`config.mk`:
```
export PLATFORM = ihp-sg13g2
export DESIGN_NAME = sar_adc_controller
export DESIGN_NICKNAME = d
export VERILOG_FILES = /design/src/rtl/sar_adc_pkg.sv /design/src/rtl/sar_adc_controller.sv
export SDC_FILE = /design/constraint.sdc
export NUM_CORES = 1
export LEC_CHECK = 0
export BUFFER_PORTS_ARGS = -buffer_cell sg13g2_buf_4
export CAP_MARGIN = 30
export CORE_MARGIN = 24
export CORE_UTILIZATION = 29
export DETAILED_ROUTE_END_ITERATION = 6
export HOLD_SLACK_MARGIN = 0.05
export REMOVE_ABC_BUFFERS = 1
export SLEW_MARGIN = 20
export SYNTH_ARGS = -nofsm -noshare
export SYNTH_HDL_FRONTEND = slang
export SYNTH_SLANG_ARGS = --single-unit
```
`constraint.sdc`:
```
create_clock -name clk -period 1.34 [get_ports clk]
set_clock_uncertainty 0.2 [all_clocks]
set_input_delay 0.067 -clock clk [delete_from_list [all_inputs] [get_ports clk]]
set_output_delay 0.067 -clock clk [all_outputs]
set_load 0.01 [all_outputs]
```
`src/rtl/sar_adc_pkg.sv`:
```
// Shared types and defaults for the SAR ADC controller.
package sar_adc_pkg;

    // Default conversion resolution.
    localparam int DEFAULT_BITS = 8;

    // Controller states: tracking, resolving bits, holding the result.
    typedef enum logic [1:0] {
        IDLE    = 2'd0,
        CONVERT = 2'd1,
        DONE    = 2'd2
    } sar_state_t;

endpackage

```
`src/rtl/sar_adc_controller.sv`:
```
// Successive-approximation controller: drives trial codes to an external
// capacitive DAC, resolves one bit per cycle MSB first from the comparator,
// then holds the final code with out_valid high until reset or a restart.
module sar_adc_controller
    import sar_adc_pkg::*;
#(
    parameter int BITS = DEFAULT_BITS
) (
    input  logic            clk,
    input  logic            rst_n,
    input  logic            adc_start,
    input  logic            comparator_val,
    output logic            run_adc_n,
    output logic [BITS-1:0] adc_val,
    output logic            out_valid
);

    localparam int              IDX_W     = (BITS > 1) ? $clog2(BITS) : 1;
    localparam logic [IDX_W-1:0] IDX_MSB  = IDX_W'(BITS - 1);
    localparam logic [BITS-1:0] MSB_TRIAL = BITS'(1) << (BITS - 1);

    sar_state_t       state_q, state_d;
    logic [BITS-1:0]  val_q, val_d;
    logic [IDX_W-1:0] idx_q, idx_d;
    logic             valid_q, valid_d;
    logic             run_n_q, run_n_d;

    // Next-state and next-output logic for the conversion FSM.
    always_comb begin
        // NOTE: every variable gets a default first so no path leaves it
        // unassigned, which would otherwise infer a latch.
        state_d = state_q;
        val_d   = val_q;
        idx_d   = idx_q;
        valid_d = valid_q;
        run_n_d = run_n_q;

        unique case (state_q)
            IDLE: begin
                run_n_d = 1'b1;
                valid_d = 1'b0;
                if (adc_start) begin
                    state_d = CONVERT;
                    run_n_d = 1'b0;
                    val_d   = MSB_TRIAL;
                    idx_d   = IDX_MSB;
                end
            end

            CONVERT: begin
                // Keep the bit under trial when the trial code is <= input;
                // adc_start is deliberately ignored here.
                val_d[idx_q] = comparator_val;
                if (idx_q != '0) begin
                    val_d[idx_q - 1'b1] = 1'b1;
                    idx_d               = idx_q - 1'b1;
                end else begin
                    state_d = DONE;
                    valid_d = 1'b1;
                end
            end

            DONE: begin
                // Input stays held; only a new start or reset leaves DONE.
                if (adc_start) begin
                    state_d = CONVERT;
                    valid_d = 1'b0;
                    val_d   = MSB_TRIAL;
                    idx_d   = IDX_MSB;
                end
            end

            default: begin
                state_d = IDLE;
                run_n_d = 1'b1;
                valid_d = 1'b0;
                val_d   = '0;
                idx_d   = IDX_MSB;
            end
        endcase
    end

    // State and registered outputs; reset abandons any partial conversion.
    always_ff @(posedge clk or negedge rst_n) begin
        if (!rst_n) begin
            state_q <= IDLE;
            val_q   <= '0;
            idx_q   <= IDX_MSB;
            valid_q <= 1'b0;
            run_n_q <= 1'b1;
        end else begin
            // NOTE: non-blocking assignments so every register updates from
            // the pre-edge values, independent of statement order.
            state_q <= state_d;
            val_q   <= val_d;
            idx_q   <= idx_d;
            valid_q <= valid_d;
            run_n_q <= run_n_d;
        end
    end

    assign adc_val   = val_q;
    assign out_valid = valid_q;
    assign run_adc_n = run_n_q;

endmodule

```
==> results of run 1 <==
[cell families after synthesis]
kind of cell    Yosys count  share of synthesized area, %
simple gates             28                         17.54
buf+inv                   8                         8.895
flops                    15                         51.46
compound gates           34                         22.11
[placed cells by master (no fill, tap or decap)]
master,netlist,layout
sg13g2_o21ai_1,21,21
sg13g2_buf_4,1,18
sg13g2_dfrbpq_1,15,15
sg13g2_a21oi_1,10,10
sg13g2_nand2_1,6,6
sg13g2_nand2b_1,6,6
sg13g2_buf_1,0,5
sg13g2_nor2b_1,4,4
sg13g2_inv_1,2,3
sg13g2_nor2_1,3,3
sg13g2_dlygate4sd3_1,0,3
sg13g2_nand3_1,2,2
sg13g2_or2_1,2,2
sg13g2_a22oi_1,2,2
sg13g2_nor2_2,1,1
sg13g2_inv_2,1,1
sg13g2_nor2b_2,1,1
sg13g2_nand2b_2,1,1
sg13g2_or2_2,1,1
sg13g2_a21o_1,1,1
sg13g2_nor3_1,1,1
[metrics by stage]
stage | setup slack (ns) | cells | instance area [µm²]
detailed placement | 0.1951 | 98 | 1544
global route | 0.1063 | 107 | 1671
floorplan | 0.3132 | 80 | 1319
finish | 0.1809 | 107 | 1671
CTS | 0.1855 | 107 | 1671
global placement | 0.2612 | 98 | 1544
[how the worst max path moves through the flow]
stage | startpoint | slack, ns | endpoint | cells past startpoint
after floorplan | state_q[0]$_DFFE_PN0P_ | 0.31 | adc_val[2]$_DFFE_PN0P_ | 3
after global placement | state_q[0]$_DFFE_PN0P_ | 0.26 | adc_val[5]$_DFFE_PN0P_ | 4
after detailed placement | state_q[0]$_DFFE_PN0P_ | 0.20 | adc_val[1]$_DFFE_PN0P_ | 4
after CTS | state_q[0]$_DFFE_PN0P_ | 0.19 | adc_val[5]$_DFFE_PN0P_ | 4
after global routing | state_q[0]$_DFFE_PN0P_ | 0.11 | adc_val[5]$_DFFE_PN0P_ | 4
final | state_q[0]$_DFFE_PN0P_ | 0.18 | adc_val[1]$_DFFE_PN0P_ | 4
[flip-flops by register name, indices dropped and copies added (netlist names)]
signal	flops
out_valid	1
run_adc_n	1
idx_q	3
adc_val	8
state_q	2
[metal layers]
layer | part of all wire (%) | wire, µm | GRT usage, % | vias up
Metal1 | - | - | - | 347
Metal4 | 2.5 | 65 | 0 | 0
Metal5 | 0 | 0 | 0 | -
Metal3 | 45 | 1160 | 4.480 | 17
Metal2 | 52 | 1330 | 6.915 | 298
[power by group]
| part | switching [µW] | internal (µW) | total, µW |
|---|---|---|---|
| Combinational | 351 | 322 | 672 |
| Clock | 107 | 139 | 246 |
| Sequential | 101 | 867 | 967 |
| Total | 559 | 1330 | 1890 |
[layout make-up]
class	count	area [µm²]	share of cell area [%]
timing repair buffer	21	274.0	16.40
clock inverter	1	5.443	0.3257
inverter	3	18.14	1.086
multi-input combinational	62	566.1	33.88
clock buffer	5	72.58	4.343
sequential	15	734.8	43.97
[timing repair]
item                                   4_1_cts  5_1_grt
endpoints found under the hold margin       22        0
resized for setup                            0        0
hold buffers                                 3        0
[critical path: cells and delay by family (launching register included)]
kind | cells | cell delay (ns)
compound gates | 1 | 0.10
buf+inv | 1 | 0.17
simple gates | 2 | 0.29
flops | 1 | 0.26
==> out/metrics.json, run 1 <==
{
  "power_per_cell_area_mw_per_mm2": 1129,
  "die_width_um": 118.2,
  "layout-drive-gt1-share_pct": 21.50,
  "wl_per_cell_um": 23.90,
  "tritoncts": "built",
  "design.final.nets": 112,
  "outcome": "complete, no violations",
  "floorplan.rows": 17,
  "clock_tree.htree_level_count": 2,
  "final_period_minus_worst_setup_slack_ns": 1.159,
  "synth_warnings": 1,
  "finalWirelength_mm": 2.557,
  "detailedPlacementHpwl_mm": 1.887,
  "irDropWorstVdd_mv": 3.482,
  "clk_path_buf_depth": 2,
  "whs_path_depth": 2,
  "global_route_wire_length_before_repair_mm": 4.204,
  "arrival_ns": 1.01,
  "timing.rr.end": "adc_val[1]$_DFFE_PN0P_",
  "post_synth_cell_types": 20,
  "hold_class": "flop to flop",
  "vias_per_cell": 6.187,
  "regToRegStartpoint": "state_q[0]$_DFFE_PN0P_",
  "yosysMostFrequentCell": "sg13g2_o21ai_1",
  "power.total_uw": 1886,
  "worst_path_largest_cell_delay_ns": 0.26,
  "hold-path-endpoint": "adc_val[2]$_DFFE_PN0P_",
  "mean_cell_area_of_the_mapped_netlist_um2": 16.80,
  "final-hold-violation-count": 0,
  "detailedRoute.firstIterationViolations": 64,
  "timing.setup.critical_path_class": "flop to flop",
  "syn_to_final_growth_pct": 17.03,
  "post-route-period-util_pct": 86.50,
  "yosys_register_bits": 15,
  "layout.filler_cells": 301,
  "worstPathMaxFanout": 8,
  "yosys.area.top_type_share_pct": 51.46,
  "cp_data_required_time_ns": 1.19,
  "max_slew.worst_pin.slew_ns": 0.2350,
  "synthesis.instances": 85,
  "initial_core_utilization_pct": 31.71,
  "grt_start_max_net_pins": 9,
  "drt_pre_antenna_iters": 4,
  "routabilityCongestion": 0.4960,
  "max-cap-violations": 0,
  "setup_tns_ns": 0,
  "total_leakage_power_uw": 0.1855,
  "insertion_delay_ns": 0.18,
  "netlist_area_before_placement_mm2": 0.001428,
  "fin_hold_ws_ns": 0.08902,
  "path_cells": "nor2b_2 -> buf_1 -> nand2_1 -> o21ai_1",
  "number_of_antenna_violations_at_the_first_check_in_global_routing": 0,
  "final_max_slew_viol_count": 0,
  "max_clock_freq_mhz": 862.7,
  "drt_antenna_net_count": 0,
  "grt_overflow_total": 0,
  "hp-start": "adc_val[2]$_DFFE_PN0P_",
  "start_kind": "flop",
  "route.vias.total": 662,
  "core_area_mm2": 0.004503,
  "rr_worst_depth": 4,
  "cts-root-buf": "sg13g2_buf_4",
  "cp_slowest_cell": "sg13g2_dfrbpq_1",
  "post_synthesis_cell_type_with_the_largest_combined_area": "sg13g2_dfrbpq_1",
  "antenna_cells": 0,
  "place.port_buffers": 13,
  "cts-buffers-inserted": 5,
  "yosys-top-cells-area": "sg13g2_dfrbpq_1 (51%), sg13g2_o21ai_1 (13%), sg13g2_buf_8 (6.6%)",
  "setup.reg_to_reg.worst_slack_ns": 0.18,
  "route.detailed.drc": 0,
  "postLayoutCoreUtil_pct": 37.11,
  "cts.clk_slew.worst_paths_ns": 0.04,
  "synth_top_cells_by_count": "sg13g2_o21ai_1 (21), sg13g2_dfrbpq_1 (15), sg13g2_a21oi_1 (10)",
  "fp.dieH_um": 118.2,
  "synth.yosys.seq_area_share_pct": 51.46,
  "design.die.area_mm2": 0.01396,
  "pin_count": 14,
  "ys_dominant_reg_cell": "sg13g2_dfrbpq_1",
  "setup_repair_after_global_routing_missed_its_margin": "no",
  "post-cts-setup-buffers": 0,
  "drv_fanout": 0,
  "final_setup_violating_endpoints": 0,
  "grt_usage_pct": 2.778,
  "endpoint_kind_of_the_worst_setup_timing_path": "flop",
  "worst_slew_margin_rel_pct": 90.63,
  "cts_num_sinks": 15,
  "num_tap_cells": 0,
  "number_of_global_route_vias_before_repair": 682
}
(Power assumes the default switching activity.)
==> inputs of run 2 (changes only) <==
Settings changed: HOLD_SLACK_MARGIN 0.05 to 0.15.
==> run 2 against run 1 <==
  * Final cell count is 9.3% higher
  * Clock power is essentially flat
  * Sequential cell count unchanged
  * Die area did not move
  * Via count increased by 8.5%
  * Non-clock buffer count increased by 10
  * Critical path depth did not move
  * First-iteration DRC count fell by 6.3%
  * Combinational power up 21%
  * Register-to-register slack barely moved
  * Critical endpoint unchanged
==> out/metrics.json, run 2 (synthesis results as in run 1) <==
{
  "layout.cells.most_common_list": "sg13g2_o21ai_1 (21), sg13g2_buf_4 (18), sg13g2_dfrbpq_1 (15)",
  "final_period_minus_worst_setup_slack_ns": 1.161,
  "route.detailed.drc": 0,
  "critical_path.top_delay_family": "simple AND/OR/NAND/NOR gates",
  "setup_repair_after_global_routing_missed_its_margin": "no",
  "worst_slew_margin_rel_pct": 90.53,
  "largest_reg_flops": 8,
  "endpoint_kind_of_the_worst_setup_timing_path": "flop",
  "start_kind": "flop",
  "route.metal3.wl_mm": 1.205,
  "path_cells": "nor2b_2 -> buf_1 -> nand2_1 -> o21ai_1",
  "cp_data_required_time_ns": 1.19,
  "finalWirelength_mm": 2.655,
  "wl_metal2_mm": 1.391,
  "wl_per_cell_um": 22.69,
  "number_of_global_route_vias_before_repair": 724,
  "max_clock_freq_mhz": 861.1,
  "initial_core_utilization_pct": 31.71,
  "power_per_cell_area_mw_per_mm2": 1101,
  "cts-root-buf": "sg13g2_buf_4",
  "cts_num_sinks": 15,
  "layout.filler_cells": 295,
  "cts.clk_slew.worst_paths_ns": 0.04,
  "num_tap_cells": 0,
  "grt_usage_pct": 2.895,
  "grt_overflow_total": 0,
  "detailedPlacementHpwl_mm": 1.887,
  "global_route_wire_length_before_repair_mm": 4.471,
  "vias_per_cell": 6.137,
  "cp_slowest_cell": "sg13g2_dfrbpq_1",
  "irDropWorstVdd_mv": 4.918,
  "timing.setup.critical_path_class": "flop to flop",
  "final_max_slew_viol_count": 0,
  "arrival_ns": 1.01,
  "clock_tree.htree_level_count": 2,
  "detailedRoute.firstIterationViolations": 60,
  "place.port_buffers": 13,
  "worstPathMaxFanout": 8,
  "core_area_mm2": 0.004503,
  "number_of_antenna_violations_at_the_first_check_in_global_routing": 0,
  "route.vias.total": 718,
  "design.final.nets": 122,
  "design.die.area_mm2": 0.01396,
  "max-cap-violations": 0,
  "grt_start_max_net_pins": 9,
  "final-hold-violation-count": 0,
  "final_setup_violating_endpoints": 0,
  "metal4_wirelength_um": 57,
  "post-route-period-util_pct": 86.66,
  "tritoncts": "built",
  "setup_tns_ns": 0,
  "clk_path_buf_depth": 2,
  "cp.buffers_inverters": 1,
  "cts-buffers-inserted": 5,
  "antenna_cells": 0,
  "insertion_delay_ns": 0.18,
  "worst_path_largest_cell_delay_ns": 0.26,
  "drt_antenna_net_count": 0,
  "routabilityCongestion": 0.4960,
  "max_slew.worst_pin.slew_ns": 0.2374,
  "layout-drive-gt1-share_pct": 19.66,
  "drv_fanout": 0,
  "pin_count": 14,
  "hold_class": "flop to flop",
  "layout.cells.most_common": "sg13g2_o21ai_1",
  "outcome": "complete, no violations",
  "drt_pre_antenna_iters": 4,
  "postLayoutCoreUtil_pct": 40.73,
  "syn_to_final_growth_pct": 28.46,
  "die_width_um": 118.2,
  "floorplan.rows": 17,
  "fp.dieH_um": 118.2,
  "total_leakage_power_uw": 0.1780
}
run 2: changes by cell type in the layout (fill, tap and decap cells not counted), sizes merged:
cell         previous run  this run
dlygate4sd3             3        13
run 2: cell type report:
class	count	area [µm²]	area share, %
sequential	15	734.8	40.06
multi-input combinational	62	566.1	30.86
timing repair buffer	31	437.3	23.84
clock buffer	5	72.58	3.956
inverter	3	18.14	0.9891
clock inverter	1	5.443	0.2967
run 2: timing repair:
item	CTS	global route
resized for setup	0	0
hold endpoints to repair	22	0
hold buffers	13	0
setup buffers	0	0
run 2: worst register-to-register path, delay by kind of cell, from the launching register on:
family / cells / stage delay (ns)
and+or+nand+nor: 2 / 0.29
DFF: 1 / 0.26
AOI/OAI and AO/OA: 1 / 0.10
buffers and inverters: 1 / 0.17
run 2: path summary, 6_finish.rpt:
kind | slack [ns] | depth (start not counted) | to | start
worst max-delay path | 0.18 | 4 | adc_val[1]$_DFFE_PN0P_ | state_q[0]$_DFFE_PN0P_
worst min-delay path | 0.17 | 2 | out_valid$_DFFE_PN0P_ | state_q[1]$_DFFE_PN0P_
worst max register to register | 0.18 | 4 | adc_val[1]$_DFFE_PN0P_ | state_q[0]$_DFFE_PN0P_
worst min register to register | 0.17 | 2 | out_valid$_DFFE_PN0P_ | state_q[1]$_DFFE_PN0P_
max in group asynchronous | 0.36 | 3 | idx_q[2]$_DFFE_PN1P_ | rst_n
min in group asynchronous | 0.27 | 2 | adc_val[7]$_DFFE_PN0P_ | rst_n
run 2: through the flow:
step | total power (µW) | worst slack [ns] | std cells | hold WS (ns) | cell area [µm²]
2_1_floorplan | 1355 | 0.3132 | 80 | -0.03599 | 1319
3_3_place_gp | 1628 | 0.2612 | 98 | 0.07045 | 1544
3_5_place_dp | 1639 | 0.1951 | 98 | 0.07894 | 1544
4_1_cts | 2028 | 0.1855 | 117 | 0.1620 | 1834
5_1_grt | 2151 | 0.1069 | 117 | 0.1848 | 1834
6_report | 2019 | 0.1787 | 117 | 0.1666 | 1834
run 2: power by group:
group          internal (µW)  switching (µW)  total (µW)
logic                    441             373         814
registers                867            93.4         960
clock network            139             106         245
run 2: routing by layer:
metal	vias up	track usage (%)	part of all wire, %
Metal3	14	4.685	45
Metal1	369	-	-
Metal5	-	0	0
Metal4	0	0	2.1
Metal2	335	7.184	52
==> inputs of run 3 (changes only) <==
Settings changed: SETUP_SLACK_MARGIN set to 0.3.
==> run 3 against run 2 <==
  * Setup slack gained 0.14 ns
  * Design area up 7.4%
  * Count of clock-buffer cells in the layout unchanged
  * Sequential power decreased by 0.7%
  * Global-route usage rose by 0.058 points
  * Register-to-register slack improved by 0.14 ns
  * Via count grew 7.5%
  * Final cell count rose by 11%
  * Critical path type unchanged
  * Critical endpoint is now out_valid$_DFFE_PN0P_
==> out/metrics.json, run 3 (synthesis results as in run 1) <==
{
  "worst_slew_margin_rel_pct": 90.31,
  "core_area_mm2": 0.004503,
  "arrival_ns": 0.88,
  "floorplan.rows": 17,
  "fp.dieH_um": 118.2,
  "clk_path_buf_depth": 2,
  "hold_class": "flop to flop",
  "vias_per_cell": 5.938,
  "tritoncts": "built",
  "detailedRoute.firstIterationViolations": 100,
  "drv_fanout": 0,
  "internal_power_uw": 1539,
  "cts_num_sinks": 15,
  "wl_per_cell_um": 22.30,
  "clock_tree.htree_level_count": 2,
  "route.vias.total": 772,
  "switching_share_pct": 28.38,
  "setup_repair_after_global_routing_missed_its_margin": "yes",
  "number_of_antenna_violations_at_the_first_check_in_global_routing": 0,
  "layout.cells.most_common": "sg13g2_o21ai_1",
  "die_width_um": 118.2,
  "antenna_cells": 0,
  "final_max_slew_viol_count": 0,
  "insertion_delay_ns": 0.18,
  "layout.cells.most_common_list": "sg13g2_o21ai_1 (21), sg13g2_buf_4 (18), sg13g2_dlygate4sd3_1 (13)",
  "cts.clk_slew.worst_paths_ns": 0.03,
  "grt_usage_pct": 2.953,
  "final_setup_violating_endpoints": 0,
  "global_route_wire_length_before_repair_mm": 4.557,
  "comb_power_share_pct": 44.2,
  "power.sequential.fraction_pct": 44.4,
  "max_clock_freq_mhz": 983.2,
  "cp_data_required_time_ns": 1.20,
  "total_leakage_power_uw": 0.1721,
  "fin_hold_ws_ns": 0.1320,
  "max-cap-violations": 0,
  "route.metal3.wl_mm": 1.247,
  "start_kind": "flop",
  "power_per_cell_area_mw_per_mm2": 1091,
  "timing.setup.critical_path_class": "flop to flop",
  "finalWirelength_mm": 2.899,
  "largest_reg_flops": 8,
  "route.detailed.drc": 0,
  "place.port_buffers": 13,
  "outcome": "complete, no violations",
  "drt_antenna_net_count": 0,
  "power_switching_uw": 609.8,
  "metal4_wirelength_um": 105,
  "number_of_global_route_vias_before_repair": 737,
  "grt_overflow_total": 0,
  "initial_core_utilization_pct": 31.71,
  "setup_tns_ns": 0,
  "max_slew.worst_pin.slew_ns": 0.2430,
  "design.die.area_mm2": 0.01396,
  "design.final.nets": 135,
  "drt_pre_antenna_iters": 4,
  "pin_count": 14,
  "pwr-share-clk_pct": 11.5,
  "cts-root-buf": "sg13g2_buf_4",
  "cts-buffers-inserted": 5,
  "wl_metal2_mm": 1.545,
  "routabilityCongestion": 0.4960,
  "irDropWorstVdd_mv": 6.433,
  "num_tap_cells": 0,
  "power.total_uw": 2149,
  "final_period_minus_worst_setup_slack_ns": 1.017,
  "detailedPlacementHpwl_mm": 1.887,
  "postLayoutCoreUtil_pct": 43.76,
  "grt_start_max_net_pins": 9,
  "worstPathMaxFanout": 3,
  "post-route-period-util_pct": 75.90,
  "final-hold-violation-count": 0,
  "syn_to_final_growth_pct": 37.99,
  "endpoint_kind_of_the_worst_setup_timing_path": "flop",
  "layout-drive-gt1-share_pct": 25.38
}
[run 3: area by class of cell]
| class | instances | area, µm² |
|---|---|---|
| clock buffers | 5 | 72.58 |
| clock inverters | 1 | 5.443 |
| fillers | 284 | 2533 |
| inverters | 3 | 18.14 |
| multi-input cells | 62 | 569.7 |
| flip-flops and latches | 15 | 740.3 |
| repair buffers | 44 | 564.3 |
[run 3: metrics by stage]
stage | worst slack (ns) | instances | instance area, µm²
floorplan | 0.3132 | 80 | 1319
global route | 0.2628 | 130 | 1970
detailed placement | 0.1951 | 98 | 1544
global placement | 0.2612 | 98 | 1544
CTS | 0.3122 | 121 | 1882
finish | 0.3229 | 130 | 1970
[run 3: final timing paths]
kind / from / endpoint / slack [ns] / cells after the start
worst max-delay path: out_valid$_DFFE_PN0P_ / out_valid$_DFFE_PN0P_ / 0.32 / 3
worst min-delay path: state_q[1]$_DFFE_PN0P_ / run_adc_n$_DFFE_PN1N_ / 0.13 / 1
worst max register to register: out_valid$_DFFE_PN0P_ / out_valid$_DFFE_PN0P_ / 0.32 / 3
worst min register to register: state_q[1]$_DFFE_PN0P_ / run_adc_n$_DFFE_PN1N_ / 0.13 / 1
max in group asynchronous: rst_n / adc_val[3]$_DFFE_PN0P_ / 0.36 / 3
min in group asynchronous: rst_n / adc_val[7]$_DFFE_PN0P_ / 0.27 / 2
[run 3: worst max-delay path, cell delays in order, from the launching register on]
cell and delay (ns):
sg13g2_dfrbpq_1 0.20, sg13g2_dlygate4sd3_1 0.38, sg13g2_nand3_1 0.08, sg13g2_nand2_1 0.04
[run 3: power by group through the flow]
stage	Clock (µW)	Combinational [µW]	Sequential [µW]
floorplan	0	370	985
global placement	0	658	970
detailed placement	0	664	975
CTS	254	859	964
global route	272	1040	973
finish	247	949	953
[run 3: per-layer routing]
metal	vias up	part of all wire (%)	global-route usage, %
Metal2	354	53	7.284
Metal4	0	3.6	0
Metal3	23	43	4.813
Metal5	-	0	0
Metal1	395	-	-
[run 3: what timing repair did]
| action | in CTS | in global routing |
|---|---|---|
| setup buffers | 3 | 9 |
| resized for setup | 3 | 5 |
| pin swaps | 0 | 6 |
| hold buffers | 14 | 0 |
| hold endpoints to repair | 22 | 0 |
| setup endpoints to repair | 10 | 11 |
